<file path="src/rtl/slave_read_master.sv">
// -----------------------------------------------------------------------------
// slave_read_master
//
// Bus-master sequencer for the slave readout card. It performs burst reads of
// N consecutive addresses starting from a programmable base address. Each word
// uses a four-phase handshake: present the address, raise CARD_SEL, wait for
// SACK_N low, capture SDO, drop CARD_SEL, then wait for SACK_N high.
// Every captured word is presented with its address as a one-cycle RD_VALID
// pulse.
//
// Optional feature (macro SRM_TIMEOUT_EN):
//   When defined, a wait counter aborts the burst if SACK_N does not change
//   within TIMEOUT_CYCLES cycles in REQ or REL. An aborted burst drops
//   CARD_SEL, sets the sticky ERR flag and pulses DONE. When undefined, there
//   is no counter, the handshake waits indefinitely and ERR is tied to 0.
//
// Parameters:
//   TIMEOUT_CYCLES  handshake wait limit (exists only with SRM_TIMEOUT_EN)
//   SETUP_CYCLES    cycles AI is held before CARD_SEL rises (1..15)
//
// Ports:
//   CLK        system clock, rising edge
//   RESET      asynchronous, active-high reset
//   START      one-cycle burst start pulse, ignored while BUSY
//   BASE_ADDR  first address of the burst (sampled on START)
//   COUNT      words to read, 1..1024, 0 means 1024 (sampled on START)
//   SACK_N     slave acknowledge, active low
//   SDO        slave read data
//   CARD_SEL   slave select, active high
//   AI         slave address
//   WR_IN_N    write strobe, active low; constant 1 (read-only master)
//   RD_DATA    captured data word
//   RD_ADDR    address of RD_DATA
//   RD_VALID   one-cycle pulse, RD_DATA/RD_ADDR valid
//   BUSY       burst in progress
//   DONE       one-cycle pulse at burst end (normal or aborted)
//   ERR        sticky timeout abort flag, cleared by the next accepted START
// -----------------------------------------------------------------------------
module slave_read_master #(
`ifdef SRM_TIMEOUT_EN
  parameter int TIMEOUT_CYCLES = 255,
`endif
  parameter int SETUP_CYCLES = 1
) (
  input  logic        CLK,
  input  logic        RESET,
  input  logic        START,
  input  logic [9:0]  BASE_ADDR,
  input  logic [10:0] COUNT,
  input  logic        SACK_N,
  input  logic [31:0] SDO,
  output logic        CARD_SEL,
  output logic [9:0]  AI,
  output logic        WR_IN_N,
  output logic [31:0] RD_DATA,
  output logic [9:0]  RD_ADDR,
  output logic        RD_VALID,
  output logic        BUSY,
  output logic        DONE,
  output logic        ERR
);

  typedef enum logic [2:0] {
    IDLE,
    SETUP,
    REQ,
    CAPT,
    REL,
    DONE_S
  } state_t;

  localparam logic [3:0] SETUP_LAST = 4'(SETUP_CYCLES - 1);

  state_t      state;
  logic        sack_q;     // SACK_N after one sample flop
  logic [3:0]  setup_cnt;
  logic [10:0] remaining;  // words still to capture, 1..1024
  logic        abort;      // handshake timed out this cycle

  assign WR_IN_N = 1'b1;

`ifdef SRM_TIMEOUT_EN
  localparam int WAIT_W = $clog2(TIMEOUT_CYCLES + 1);

  logic [WAIT_W-1:0] wait_cnt;
  logic              err_q;

  // Any state other than REQ/REL holds the counter at zero, so it is cleared
  // on every entry to REQ (from SETUP) and to REL (from CAPT).
  always_ff @(posedge CLK or posedge RESET) begin
    if (RESET) begin
      wait_cnt <= '0;
    end else if (state == REQ || state == REL) begin
      wait_cnt <= wait_cnt + 1'b1;
    end else begin
      wait_cnt <= '0;
    end
  end

  // Abort only when the awaited ack edge has not arrived; an ack sampled in
  // the final cycle still wins.
  assign abort = (wait_cnt == WAIT_W'(TIMEOUT_CYCLES - 1)) &&
                 ((state == REQ && sack_q) || (state == REL && !sack_q));

  always_ff @(posedge CLK or posedge RESET) begin
    if (RESET) begin
      err_q <= 1'b0;
    end else if (state == IDLE && START) begin
      err_q <= 1'b0;
    end else if (abort) begin
      err_q <= 1'b1;
    end
  end

  assign ERR = err_q;
`else
  assign abort = 1'b0;
  assign ERR   = 1'b0;
`endif

  // NOTE: state registers use non-blocking assignments so every flop samples
  // the pre-edge values, independent of statement order in the block.
  always_ff @(posedge CLK or posedge RESET) begin
    if (RESET) begin
      state     <= IDLE;
      sack_q    <= 1'b1;  // idle level of the active-low ack
      setup_cnt <= '0;
      remaining <= '0;
      CARD_SEL  <= 1'b0;
      AI        <= '0;
      RD_DATA   <= '0;
      RD_ADDR   <= '0;
      RD_VALID  <= 1'b0;
      BUSY      <= 1'b0;
      DONE      <= 1'b0;
    end else begin
      sack_q   <= SACK_N;
      RD_VALID <= 1'b0;
      DONE     <= 1'b0;

      case (state)
        IDLE: begin
          if (START) begin
            AI        <= BASE_ADDR;
            remaining <= (COUNT == 11'd0) ? 11'd1024 : COUNT;
            BUSY      <= 1'b1;
            setup_cnt <= '0;
            state     <= SETUP;
          end
        end

        SETUP: begin
          if (setup_cnt == SETUP_LAST) begin
            setup_cnt <= '0;
            CARD_SEL  <= 1'b1;
            state     <= REQ;
          end else begin
            setup_cnt <= setup_cnt + 4'd1;
          end
        end

        // An ack that is already low here is legal: REL has already seen it
        // high, so this low belongs to the current request.
        REQ: begin
          if (!sack_q) begin
            state <= CAPT;
          end else if (abort) begin
            CARD_SEL <= 1'b0;
            state    <= DONE_S;
          end
        end

        CAPT: begin
          RD_DATA   <= SDO;
          RD_ADDR   <= AI;
          RD_VALID  <= 1'b1;
          CARD_SEL  <= 1'b0;
          remaining <= remaining - 11'd1;
          state     <= REL;
        end

        // CARD_SEL may only rise again after the ack is seen released, and AI
        // advances only here so it is stable across the whole handshake.
        REL: begin
          if (sack_q) begin
            if (remaining == 11'd0) begin
              state <= DONE_S;
            end else begin
              AI    <= AI + 10'd1;
              state <= SETUP;
            end
          end else if (abort) begin
            state <= DONE_S;
          end
        end

        DONE_S: begin
          DONE  <= 1'b1;
          BUSY  <= 1'b0;
          state <= IDLE;
        end

        default: state <= IDLE;
      endcase
    end
  end

endmodule

</file>
<file path="config.mk">
export PLATFORM = ihp-sg13g2
export DESIGN_NAME = slave_read_master
export DESIGN_NICKNAME = d
export VERILOG_FILES = /design/src/rtl/slave_read_master.sv
export SDC_FILE = /design/constraint.sdc
export NUM_CORES = 1
export LEC_CHECK = 0
export BUFFER_PORTS_ARGS = -buffer_cell sg13g2_buf_4
export CORE_MARGIN = 30
export CORE_UTILIZATION = 52
export DETAILED_ROUTE_END_ITERATION = 10
export GPL_TIMING_DRIVEN = 0
export MAX_ROUTING_LAYER = Metal4
export PLACE_DENSITY = 0.89
export SLEW_MARGIN = 0
export SYNTH_ARGS = -nofsm -noshare
export SYNTH_HDL_FRONTEND = slang
export SYNTH_SLANG_ARGS = --single-unit
</file>
<file path="constraint.sdc">
create_clock -name CLK -period 3.1 [get_ports CLK]
set_input_delay 0.93 -clock CLK [delete_from_list [all_inputs] [get_ports CLK]]
set_output_delay 0.93 -clock CLK [all_outputs]
set_load 0.1 [all_outputs]
</file>
### Word-level counts from Yosys, hierarchy flattened

Index checks and enable logic that the tools add are counted.

| word-level totals | value |
|---|---|
| memories | 0 |
| input port bits | 57 |
| latch bits | 0 |
| RAM bits | 0 |
| output and inout port bits | 58 |
| bits in read-only memories | 0 |
| register bits | 75 |

| cells by class | value |
|---|---|
| add/sub/neg operators | 3 |
| muxes and demuxes | 22 |
| reduce and logical (&&, ||, !) cells | 15 |
| bitwise logic cells | 0 |
| shift operators | 0 |
| div/mod/pow operators | 0 |
| multipliers | 0 |
| $lt $le $gt $ge | 0 |
| eq/ne operators | 10 |

Operators by type and width:

| operator | number |
|---|---|
| 10-bit two-way mux | 3 |
| 11-bit logical NOT | 2 |
| 11-bit two-way mux | 2 |
| 11-bit one-hot mux with 2 select lines | 1 |
| 10-bit one-hot mux with 2 select lines | 1 |
| 3-bit two-way mux | 5 |
| 3-bit one-hot mux with 5 select lines | 1 |
| 11-bit by 1-bit subtractor with 11-bit output, second input constant | 1 |
| 10-bit by 1-bit adder with 10-bit output, second input constant | 1 |
| 2-bit != test, second input constant | 5 |
| 2-bit nonzero test | 5 |
| 4-bit two-way mux | 2 |
| 4-bit one-hot mux with 2 select lines | 1 |
| 2-bit AND reduction | 4 |
| 4-bit AND reduction | 2 |
| 3-bit by 2-bit equality test with 1-bit output, second input constant | 2 |
| 3-bit equality test, second input constant | 2 |
| 4-bit by 1-bit adder with 4-bit output, second input constant | 1 |
| 4-bit logical NOT | 1 |
| 1-bit two-way mux | 4 |
| 1-bit one-hot mux with 2 select lines | 2 |
| 3-bit by 1-bit equality test with 1-bit output, second input constant | 1 |
| 3-bit logical NOT | 1 |

### Logic depth before layout (Yosys ltp)

Gate-level depths: netlist (run 1).

| depth | value |
|---|---|
| word-level depth | 4 |
| depth in mapped cells | 8 |

### Worst setup path before layout (run 1)

Ideal clock, no wire load.

| timing | value |
|---|---|
| path kind | input port to flip-flop |
| start | input START |
| end | register remaining[8] |
| data arrival time | 1.537 ns |
| cell stages on the path | 6 |
| library setup time | 0.138 ns |
| path slack | 1.425 ns |
| path buffers | 1 |
| data required time | 2.962 ns |
| path through | nor2b_1 -> and2_1 -> buf_1 -> nor2_1 -> a21o_1 -> a221oi_1 |

| on the way | value |
|---|---|
| cells in the longest elaborated chain, start to end | 2 |

Ends and longest elaborated chain:

| what | RTL line | source |
|---|---|---|
| start, declared | 47 | `input logic START,` |
| 2-bit != test (no source line) | -- |  |
| 2-bit AND reduction (no source line) | -- |  |
| end signal, assigned | 145 | `remaining <= (COUNT == 11'd0) ? 11'd1024 : COUNT;` |
| end signal, assigned | 178 | `remaining <= remaining - 11'd1;` |
| end, declared | 77 | `logic [10:0] remaining;` |

No other way between the ends.
A chain may end at the register's enable or synchronous reset.

### Worst setup path after layout (run 1)

| timing | value |
|---|---|
| start | register AI[8] |
| end | output AI[8] |

RTL lines:

| what | RTL line | source |
|---|---|---|
| start, declared | 53 | `output logic [9:0] AI,` |
| start signal, assigned | 189 | `AI <= AI + 10'd1;` |

No word-level cell between the ends.

==> reports/qor.csv, run 1 <==
stage;metric;value;unit
outcome;run_status;finished, violations left;
outcome;violations;fanout limit;
power;seqPwrFrac;0.402;
timing;slew-limit-headroom;0.8737;
timing;drv_fanout;1;
min_path;worst_hold_path_startpoint;RD_ADDR[0]$_DFFE_PP0P_;
timing;skew;0.006092;ns
min_path;worstHoldPathType;flip-flop to flip-flop;
power;switching_share;0.4152;
floorplanning;dieHeight;171.1;µm
logic_synthesis;yosys_register_bits;75;
critical_path;crit-reg2reg-launch;state[2]$_DFFE_PP0P_;
logic_synthesis;synth_area_leaders;sg13g2_dfrbpq_1 57%, sg13g2_mux2_1 11%, sg13g2_o21ai_1 4.1%;
power;leakagePower;292.3;nW
logic_synthesis;simple_gate_portion_of_the_synthesized_area;0.1587;
drt;initialDrtViolationCount;185;
floorplanning;start_util;0.5300;
critical_path;rr_worst_depth;8;
logic_synthesis;synth_area;6414;µm²
critical_path;crit-reg2reg-capture;AI[2]$_DFFE_PP0P_;
logic_synthesis;synth_comb_area_leader;simple AND/OR/NAND/NOR gates;
drt;firstDrtPassIters;4;
critical_path;critical_path.endpoint_type;primary output;
place;hpwl;13.04;mm
logic_synthesis;ys_seq_area_frac;0.5729;
timing;setup_viol;0;
logic_synthesis;synth_top_cells_by_count;75 x sg13g2_dfrbpq_1, 40 x sg13g2_mux2_1, 29 x sg13g2_o21ai_1, 20 x sg13g2_inv_1, 18 x sg13g2_nor2_1;
timing;worst_hold_slack;0.2872;ns
timing;setup-tns-final;0;ns
logic_synthesis;synthesis.yosys.warnings;1;
clock_tree;insertion_delay;0.33;ns
logic_synthesis;synth.distinct_cells;37;
critical_path;crit_path_top_delay_cell;sg13g2_dfrbpq_1;
clock_tree;post_cts_resize_count;0;
power;total_switching_power;2.188;mW
drt;drc_violations;0;
power;p_clk_frac;0.124;
timing;clock.fmax;0.5740;GHz
place;gp_routability_congestion;0.7057;
logic_synthesis;synth_ff_type;sg13g2_dfrbpq_1;
power;internal_power;3.081;mW
clock_tree;post_cts_hold_buffer_count;0;
critical_path;critical-path-max-stage-delay;0.26;ns
floorplanning;io_pins;115;
logic_synthesis;number_of_nets_produced_by_synthesis;383;
critical_path;setup.worst_path.class;flip-flop to primary output;
logic_synthesis;synth_xor_area_frac;0;
drt;totalWireLength;15.79;mm
critical_path;crit_path_cell_trace;buf_4;
clock_tree;tritoncts;done;
floorplanning;coreArea;12100;µm²
place;buffer_ports.inserted;112;
critical_path;cp_num_buf_inv;1;
run;timing.max_cap.violations;0;
global_route;grt_first_pass_wirelength;23.18;mm
clock_tree;post-cts-setup-buffer-count;0;
final_layout;count_of_antenna_diodes_in_the_layout;0;
critical_path;cp.arrival;0.81;ns
logic_synthesis;syn_area_per_cell;19.67;µm²
final_layout;fillerInstances;518;
logic_synthesis;synth-compound-area-share;0.1046;
final_layout;postLayoutCellArea;8655;µm²
clock_tree;cts_num_sinks;75;
floorplanning;floorplan.die_area;29260;µm²
logic_synthesis;yosys.area.top_type_share;0.5729;
power;power.share.combinational;0.474;
clock_tree;numCtsBuffers;17;
global_route;grt_start_max_net_pins;17;
timing;report.final.hold_viol_count;0;
timing;worst-slew-pin-transition;0.3167;ns
global_route;first_global_vias;3124;
timing;share_of_the_clock_period_used_by_the_worst_path;0.5619;
timing;timing.final.crit_period;1.742;ns
clock_tree;clk_pin_slew;0.03;ns
drt;detail_route.vias_per_cell;6.372;
critical_path;path_max_fanout;7;
logic_synthesis;synthCells;326;
drt;vias;3103;
logic_synthesis;synth.area.mux_share;0.1132;
final_layout;share_of_layout_cells_above_drive_strength_1;0.3080;
final_layout;area.growth.synth_to_final;34.94;%
min_path;worst_hold_path.num_cells;2;
power;vdd_ir_drop_max;5.404;mV
global_route;antenna_violations_before_repair;0;
min_path;min_to;RD_ADDR[0]$_DFFE_PP0P_;
drt;avgRoutedWirePerCell;32.43;µm
place;placement.cell_area;8236;µm²
floorplanning;rows;29;
clock_tree;cts_max_path_buffers;2;
clock_tree;cts_root_buffer_type;sg13g2_buf_4;
floorplanning;die_width;171.1;µm
logic_synthesis;yosysMostFrequentCell;sg13g2_dfrbpq_1;
timing;drv_slew;0;
critical_path;crit_family;flip-flops;
global_route;overflow;0;
critical_path;cp.required;2.17;ns
drt;route.antenna.remaining_nets;0;
final_layout;finalNetCount;541;
power;power_per_cell_area;608.9;nW/µm²
critical_path;worstSetupStartpointType;flip-flop;
clock_tree;htree_levels;4;
logic_synthesis;synth_largest_area_cell;sg13g2_dfrbpq_1;
global_route;gr-usage-all-layers;0.1009;
timing;rsz0062_at_grt;no;
critical_path;register_to_register_setup_slack;1.63;ns
floorplanning;floorplan.tapcells;0;
## per-stage QoR
step                  util  power [mW]  worst slack, ns  std cells
floorplan                -       3.891           0.6577        326
global placement    0.6643       4.543           0.1733        438
detailed placement  0.6805       4.643            1.123        465
CTS                 0.7151       5.301            1.348        487
global route        0.7151       5.464            1.310        487
finish              0.7151       5.269            1.358        487
## power by group through the flow
stage,clock [mW],combinational (mW),sequential (mW)
after CTS,0.656,2.52,2.12
final,0.651,2.50,2.12
after global placement,0,2.43,2.11
after global routing,0.696,2.61,2.16
after floorplan,0,0.636,3.26
after detailed placement,0,2.51,2.13
## routing by layer
layer,GRT usage,wire (µm)
Metal3,0.1080,6672
Metal4,0,661
Metal5,-,0
Metal2,0.1928,8458
## cell type report
class,count,area [µm²],area share
tie,2,14.52,0.001677
clock buffer,17,391.9,0.04528
multi-input combinational,209,2415,0.2790
sequential,75,3674,0.4245
inverter,21,116.1,0.01342
timing repair buffer,139,1822,0.2105
buffer,19,194.1,0.02243
clock inverter,5,27.22,0.003145
## sequential cells by signal, summed over array words and instances (netlist names)
name / cells
AI: 10
state: 3
DONE: 1
sack_q: 1
RD_ADDR: 10
CARD_SEL: 1
setup_cnt: 4
RD_VALID: 1
remaining: 11
RD_DATA: 32
BUSY: 1
## worst max path at each step
stage,endpoint,depth (start not counted),start
floorplan,AI[0]$_DFFE_PP0P_,1,RESET
global placement,RD_ADDR[7]$_DFFE_PP0P_,2,RESET
detailed placement,AI[6]$_DFFE_PP0P_,7,START
CTS,AI[6],1,AI[6]$_DFFE_PP0P_
global route,AI[6],1,AI[6]$_DFFE_PP0P_
finish,AI[8],1,AI[8]$_DFFE_PP0P_
## cells by family (layout without fill, tap and decap cells)
family / Yosys count / count (layout)
multiplexers: 40 / 40
flip-flops: 75 / 75
AND/OR/NAND/NOR: 104 / 104
other: 2 / 2
AO/OA/AOI/OAI: 65 / 65
buffers and inverters: 40 / 201
## layout by cell type (no fill, tap or decap), types with 2 or more instances in the layout
cell type	Yosys	layout
sg13g2_nand3b_1	3	3
sg13g2_and2_1	5	5
sg13g2_nand2_1	13	13
sg13g2_nor4_2	2	2
sg13g2_a22oi_1	9	9
sg13g2_nand2b_1	7	7
sg13g2_inv_1	20	25
sg13g2_nor3_1	11	11
sg13g2_mux2_1	40	40
sg13g2_a21o_1	6	6
sg13g2_nor2_1	18	18
sg13g2_nand4_1	5	5
sg13g2_buf_4	1	114
sg13g2_buf_2	9	9
sg13g2_a21oi_1	13	13
sg13g2_a221oi_1	8	8
sg13g2_buf_8	2	18
sg13g2_o21ai_1	29	29
sg13g2_and3_1	5	5
sg13g2_and4_1	3	3
sg13g2_nand3_1	11	11
sg13g2_nor2b_1	5	5
sg13g2_nor4_1	7	7
sg13g2_dfrbpq_1	75	75
sg13g2_buf_1	7	34
Note: power is estimated with default switching activity, not from simulation.
==> run 2, diff against run 1 <==
--- a/config.mk
+++ b/config.mk
@@ -7,11 +7,11 @@
 export LEC_CHECK = 0
 export BUFFER_PORTS_ARGS = -buffer_cell sg13g2_buf_4
 export CORE_MARGIN = 30
-export CORE_UTILIZATION = 52
+export CORE_UTILIZATION = 47
 export DETAILED_ROUTE_END_ITERATION = 10
 export GPL_TIMING_DRIVEN = 0
 export MAX_ROUTING_LAYER = Metal4
-export PLACE_DENSITY = 0.89
+export PLACE_DENSITY = 0.86
 export SLEW_MARGIN = 0
 export SYNTH_ARGS = -nofsm -noshare
 export SYNTH_HDL_FRONTEND = slang
==> constraint.sdc (replaced) <==
create_clock -name CLK -period 1.53 [get_ports CLK]
set_input_delay 0.459 -clock CLK [delete_from_list [all_inputs] [get_ports CLK]]
set_output_delay 0.459 -clock CLK [all_outputs]
set_load 0.1 [all_outputs]
==> reports/qor.csv, run 2 (synthesis results as in run 1) <==
stage;metric;value;unit
timing;drv_fanout;1;
drt;firstDrtPassIters;4;
power;vdd_ir_drop_max;16.15;mV
final_layout;mostFrequentLayoutCell;sg13g2_buf_4;
final_layout;largest_registers;RD_DATA: 32 flops, remaining: 11 flops;
global_route;overflow;0;
floorplanning;floorplan.die_area;31270;µm²
global_route;grt_first_pass_wirelength;23.21;mm
timing;worst_hold_slack;0.2449;ns
timing;skew;0.002999;ns
final_layout;count_of_antenna_diodes_in_the_layout;0;
drt;vias;3054;
clock_tree;tritoncts;done;
timing;worst-slew-pin-transition;0.2907;ns
final_layout;seq_area;3674;µm²
global_route;first_global_vias;3175;
final_layout;share_of_layout_cells_above_drive_strength_1;0.3129;
drt;totalWireLength;15.76;mm
timing;rsz0062_at_grt;no;
floorplanning;dieHeight;176.8;µm
final_layout;multi_input_comb_area;2419;µm²
timing;share_of_the_clock_period_used_by_the_worst_path;0.9088;
drt;route.antenna.remaining_nets;0;
clock_tree;insertion_delay;0.33;ns
timing;clock.fmax;0.7192;GHz
outcome;violations;fanout limit;
critical_path;crit-reg2reg-launch;state[0]$_DFFE_PP0P_;
clock_tree;clk_pin_slew;0.03;ns
critical_path;worstSetupStartpointType;flip-flop;
clock_tree;cts_num_sinks;75;
floorplanning;start_util;0.4869;
critical_path;register_to_register_setup_slack;0.14;ns
clock_tree;cts_root_buffer_type;sg13g2_buf_4;
critical_path;path_max_fanout;8;
clock_tree;htree_levels;4;
global_route;grt_start_max_net_pins;17;
timing;drv_slew;0;
final_layout;registers.top_by_ff_count;RD_DATA;
final_layout;finalCoreUtilization;0.6587;
run;timing.max_cap.violations;0;
floorplanning;floorplan.tapcells;0;
timing;timing.final.crit_period;1.390;ns
place;gp_routability_congestion;0.7152;
drt;drc_violations;0;
place;hpwl;12.75;mm
final_layout;area.growth.synth_to_final;35.28;%
clock_tree;post_cts_hold_buffer_count;0;
power;power_per_cell_area;1228;nW/µm²
critical_path;critical_path.endpoint_type;flip-flop;
floorplanning;io_pins;115;
place;place_inst;464;
final_layout;instances_no_fill;489;
outcome;run_status;finished, violations left;
drt;initialDrtViolationCount;244;
critical_path;cp.required;1.74;ns
floorplanning;rows;30;
floorplanning;die_width;176.8;µm
clock_tree;cts_max_path_buffers;2;
critical_path;setup.worst_path.class;flip-flop to flip-flop;
critical_path;critical_path.startpoint;state[0]$_DFFE_PP0P_;
final_layout;largest_register_ffs;32;
drt;avgRoutedWirePerCell;32.23;µm
timing;report.final.hold_viol_count;0;
place;buffer_ports.inserted;112;
critical_path;cp.arrival;1.60;ns
global_route;antenna_violations_before_repair;0;
critical_path;critical_path_capture_point;remaining[5]$_DFFE_PP0P_;
timing;slew-limit-headroom;0.8841;
critical_path;rr_worst_depth;9;
min_path;worstHoldPathType;primary input to flip-flop;
final_layout;finalNetCount;543;
final_layout;final_cell_mix;114 x sg13g2_buf_4, 75 x sg13g2_dfrbpq_1, 40 x sg13g2_mux2_1;
global_route;gr-usage-all-layers;0.09359;
clock_tree;numCtsBuffers;17;
floorplanning;coreArea;13170;µm²
final_layout;fillerInstances;610;
drt;detail_route.vias_per_cell;6.245;
critical_path;crit-reg2reg-capture;remaining[5]$_DFFE_PP0P_;
power;leakagePower;356.0;nW
timing;setup_viol;0;
run 2: cell count changes in the layout (fill, tap and decap cells not counted):
| cell | previous run | this run |
|---|---|---|
| sg13g2_buf_1 | 34 | 35 |
| sg13g2_nor2b_2 | 1 | 2 |
| sg13g2_buf_2 | 9 | 10 |
| sg13g2_inv_2 | 1 | 2 |
| sg13g2_nor2b_1 | 5 | 4 |
| sg13g2_inv_1 | 25 | 24 |
run 2: stage by stage:
stage	TNS, ns	setup slack [ns]	area, µm²	total power [mW]
after floorplan	0	0.1547	6416	7.877
after global placement	-5.879	-0.09450	8041	9.211
after detailed placement	-0.02715	-0.02362	8230	9.385
after CTS	0	0.05040	8649	10.73
after global routing	0	0.03778	8676	11.06
final	0	0.1395	8676	10.66
run 2: critical path, stage by stage, from the launching register on:
cell and delay, ns:
sg13g2_dfrbpq_1 0.24, sg13g2_nor2b_1 0.17, sg13g2_nand2_1 0.07, sg13g2_buf_2 0.13
sg13g2_inv_2 0.11, sg13g2_buf_2 0.12, sg13g2_buf_1 0.19, sg13g2_nand3_1 0.12
sg13g2_o21ai_1 0.06, sg13g2_a21oi_1 0.06
run 2: area by class of cell:
type | instances | share of cell area
flip-flops and latches | 75 | 0.4235
multi-input cells | 209 | 0.2788
repair buffers | 141 | 0.2118
clock buffers | 17 | 0.04517
plain buffers | 19 | 0.02238
inverters | 21 | 0.01359
clock inverters | 5 | 0.003137
tie cells | 2 | 0.001673
run 2: power by group:
group / internal, mW / switching, mW
sequential: 3.87 / 0.426
clock: 0.797 / 0.511
combinational: 1.58 / 3.47
run 2: worst min-delay path by stage:
stage                                    end                      from  cells past startpoint  slack (ns)
global route                sack_q$_DFF_PP1_                    SACK_N                      2        0.22
detailed placement    RD_ADDR[5]$_DFFE_PP0P_    RD_ADDR[5]$_DFFE_PP0P_                      2        0.28
finish                      sack_q$_DFF_PP1_                    SACK_N                      2        0.24
CTS                         sack_q$_DFF_PP1_                    SACK_N                      2        0.23
global placement      RD_ADDR[5]$_DFFE_PP0P_    RD_ADDR[5]$_DFFE_PP0P_                      2        0.28
floorplan           remaining[7]$_DFFE_PP0P_  remaining[7]$_DFFE_PP0P_                      2        0.27
run 2: timing repair:
action	in CTS	in global routing
endpoints found under the hold margin	0	0
resized for setup	0	1
setup buffers	0	3
endpoints found under the setup margin	0	5
run 2: metal layers:
metal | wire, µm | global-route usage | up-vias
Metal5 | 0 | - | -
Metal4 | 366 | 0.002142 | 0
Metal3 | 6413 | 0.09815 | 61
Metal2 | 8981 | 0.1792 | 1444
Metal1 | - | - | 1549
==> run 3, diff against run 2 <==
--- a/config.mk
+++ b/config.mk
@@ -12,6 +12,7 @@
 export GPL_TIMING_DRIVEN = 0
 export MAX_ROUTING_LAYER = Metal4
 export PLACE_DENSITY = 0.86
+export RECOVER_POWER = 25
 export SLEW_MARGIN = 0
 export SYNTH_ARGS = -nofsm -noshare
 export SYNTH_HDL_FRONTEND = slang
==> reports/qor.csv, run 3 (synthesis results as in run 1) <==
stage;metric;value;unit
outcome;run_status;finished, violations left;
critical_path;critical-path-max-stage-delay;0.24;ns
drt;route.antenna.remaining_nets;0;
global_route;grtUsagemetal3;0.09815;
drt;vias;3054;
timing;setup_viol;0;
drt;avgRoutedWirePerCell;32.20;µm
floorplanning;floorplan.tapcells;0;
critical_path;setup.worst_path.class;flip-flop to flip-flop;
drt;routed-wl-metal3;6.409;mm
run;timing.max_cap.violations;0;
drt;initialDrtViolationCount;224;
drt;drc_violations;0;
power;power_per_cell_area;1229;nW/µm²
place;hpwl;12.75;mm
final_layout;final_cell_mix;112 x sg13g2_buf_4, 75 x sg13g2_dfrbpq_1, 40 x sg13g2_mux2_1;
clock_tree;insertion_delay;0.33;ns
clock_tree;cts_root_buffer_type;sg13g2_buf_4;
critical_path;cp_num_buf_inv;4;
clock_tree;htree_levels;4;
place;placement.cell_area;8230;µm²
critical_path;critical_path.endpoint_type;flip-flop;
place;gp_routability_congestion;0.7152;
floorplanning;rows;30;
drt;totalWireLength;15.74;mm
critical_path;crit_family;buffers and inverters;
global_route;antenna_violations_before_repair;0;
clock_tree;cts_num_sinks;75;
final_layout;largest_registers;RD_DATA: 32 flops, remaining: 11 flops;
final_layout;fillerInstances;609;
timing;share_of_the_clock_period_used_by_the_worst_path;0.9110;
timing;rsz0062_at_grt;no;
timing;skew;0.002916;ns
place;buffer_ports.inserted;112;
timing;slew-limit-headroom;0.8843;
global_route;grt_use_metal2;0.1792;
global_route;gr_layer_usage_metal4;0.002142;
global_route;grt_start_max_net_pins;17;
floorplanning;coreArea;13170;µm²
final_layout;finalNetCount;543;
floorplanning;floorplan.die_area;31270;µm²
timing;report.final.hold_viol_count;0;
floorplanning;dieHeight;176.8;µm
clock_tree;post_cts_hold_buffer_count;0;
clock_tree;numCtsBuffers;17;
timing;timing.final.crit_period;1.394;ns
floorplanning;io_pins;115;
floorplanning;die_width;176.8;µm
timing;worst-slew-pin-transition;0.2901;ns
final_layout;instances_no_fill;489;
drt;firstDrtPassIters;4;
clock_tree;tritoncts;done;
final_layout;mostFrequentLayoutCell;sg13g2_buf_4;
global_route;grt_first_pass_wirelength;23.21;mm
final_layout;largest_register_ffs;32;
critical_path;crit_path_top_delay_cell;sg13g2_dfrbpq_1;
global_route;global_route.peak_usage_layer;Metal2;
critical_path;cp.arrival;1.60;ns
power;vdd_ir_drop_max;16.90;mV
floorplanning;start_util;0.4869;
critical_path;worst_path_most_repeated_cell;sg13g2_buf_2;
outcome;violations;fanout limit;
critical_path;path_max_fanout;8;
final_layout;registers.top_by_ff_count;RD_DATA;
critical_path;cp.required;1.74;ns
critical_path;crit_path_cell_trace;nor2b_1, nand2_1, buf_2, inv_2, buf_2, buf_1, nand3_1, o21ai_1, a21oi_1;
global_route;first_global_vias;3175;
drt;metal4_length;490;µm
global_route;gr-usage-all-layers;0.09359;
critical_path;worstSetupStartpointType;flip-flop;
final_layout;share_of_layout_cells_above_drive_strength_1;0.3067;
place;place_inst;464;
drt;detail_route.vias_per_cell;6.245;
final_layout;count_of_antenna_diodes_in_the_layout;0;
power;power;10.66;mW
timing;clock.fmax;0.7175;GHz
min_path;worstHoldPathType;flip-flop to flip-flop;
clock_tree;cts_max_path_buffers;2;
final_layout;area.growth.synth_to_final;35.25;%
timing;drv_slew;0;
drt;route.layer.metal2.wl;8.843;mm
timing;drv_fanout;1;
global_route;overflow;0;
clock_tree;clk_pin_slew;0.03;ns
final_layout;postLayoutCellArea;8675;µm²
power;leakagePower;356.0;nW
==> run 3: changes by cell type in the layout (fill, tap and decap cells not counted) <==
cell / delta
sg13g2_buf_4: -2
sg13g2_dlygate4sd2_1: +2
sg13g2_inv_1: +1
sg13g2_inv_2: -1
==> run 3: stage by stage <==
step / hold WS (ns) / TNS [ns] / setup slack, ns / utilization
after floorplan: 0.2737 / 0 / 0.1547 / -
after global placement: 0.2756 / -5.879 / -0.09450 / 0.6105
after detailed placement: 0.2783 / -0.02715 / -0.02362 / 0.6248
after CTS: 0.2312 / 0 / 0.05040 / 0.6566
after global routing: 0.2854 / 0 / 0.03778 / 0.6585
final: 0.2846 / 0 / 0.1362 / 0.6585
==> run 3: timing repair <==
item / in CTS / in global routing
setup endpoints to repair: 0 / 5
setup buffers: 0 / 3
gates resized for setup: 0 / 1
==> run 3: layout make-up <==
type / count / area, µm² / share of cell area
plain buffers: 19 / 194.1 / 0.02238
multi-input cells: 209 / 2419 / 0.2788
clock inverters: 5 / 27.22 / 0.003137
flip-flops and latches: 75 / 3674 / 0.4236
tie cells: 2 / 14.52 / 0.001673
clock buffers: 17 / 391.9 / 0.04518
inverters: 21 / 116.1 / 0.01339
repair buffers: 141 / 1838 / 0.2119
==> run 3: worst register-to-register path, stage delays in order (launching register included) <==
cell             delay (ns)
sg13g2_dfrbpq_1        0.24
sg13g2_nor2b_1         0.17
sg13g2_nand2_1         0.07
sg13g2_buf_2           0.13
sg13g2_inv_2           0.11
sg13g2_buf_2           0.12
sg13g2_buf_1           0.19
sg13g2_nand3_1         0.12
sg13g2_o21ai_1         0.06
sg13g2_a21oi_1         0.06
==> run 3: final timing paths <==
path	slack, ns	to	from	cells past startpoint
worst max-delay path	0.14	remaining[5]$_DFFE_PP0P_	state[0]$_DFFE_PP0P_	9
worst min register to register	0.28	RD_ADDR[5]$_DFFE_PP0P_	RD_ADDR[5]$_DFFE_PP0P_	2
max in group asynchronous	0.24	RD_ADDR[2]$_DFFE_PP0P_	RESET	5
worst min-delay path	0.28	RD_ADDR[5]$_DFFE_PP0P_	RD_ADDR[5]$_DFFE_PP0P_	2
min in group asynchronous	0.63	RD_DATA[9]$_DFFE_PP0P_	RESET	3
worst max register to register	0.14	remaining[5]$_DFFE_PP0P_	state[0]$_DFFE_PP0P_	9
==> run 3: where the power goes <==
group	switching, mW	internal, mW	total, mW
Combinational	3.47	1.58	5.05
Sequential	0.428	3.87	4.30
Clock	0.512	0.797	1.31
Total	4.41	6.25	10.7
==> run 3: metal layers <==
metal / share of wire / vias up
Metal2: 0.56 / 1436
Metal1: - / 1548
Metal4: 0.031 / 0
Metal3: 0.41 / 70
Metal5: 0 / -
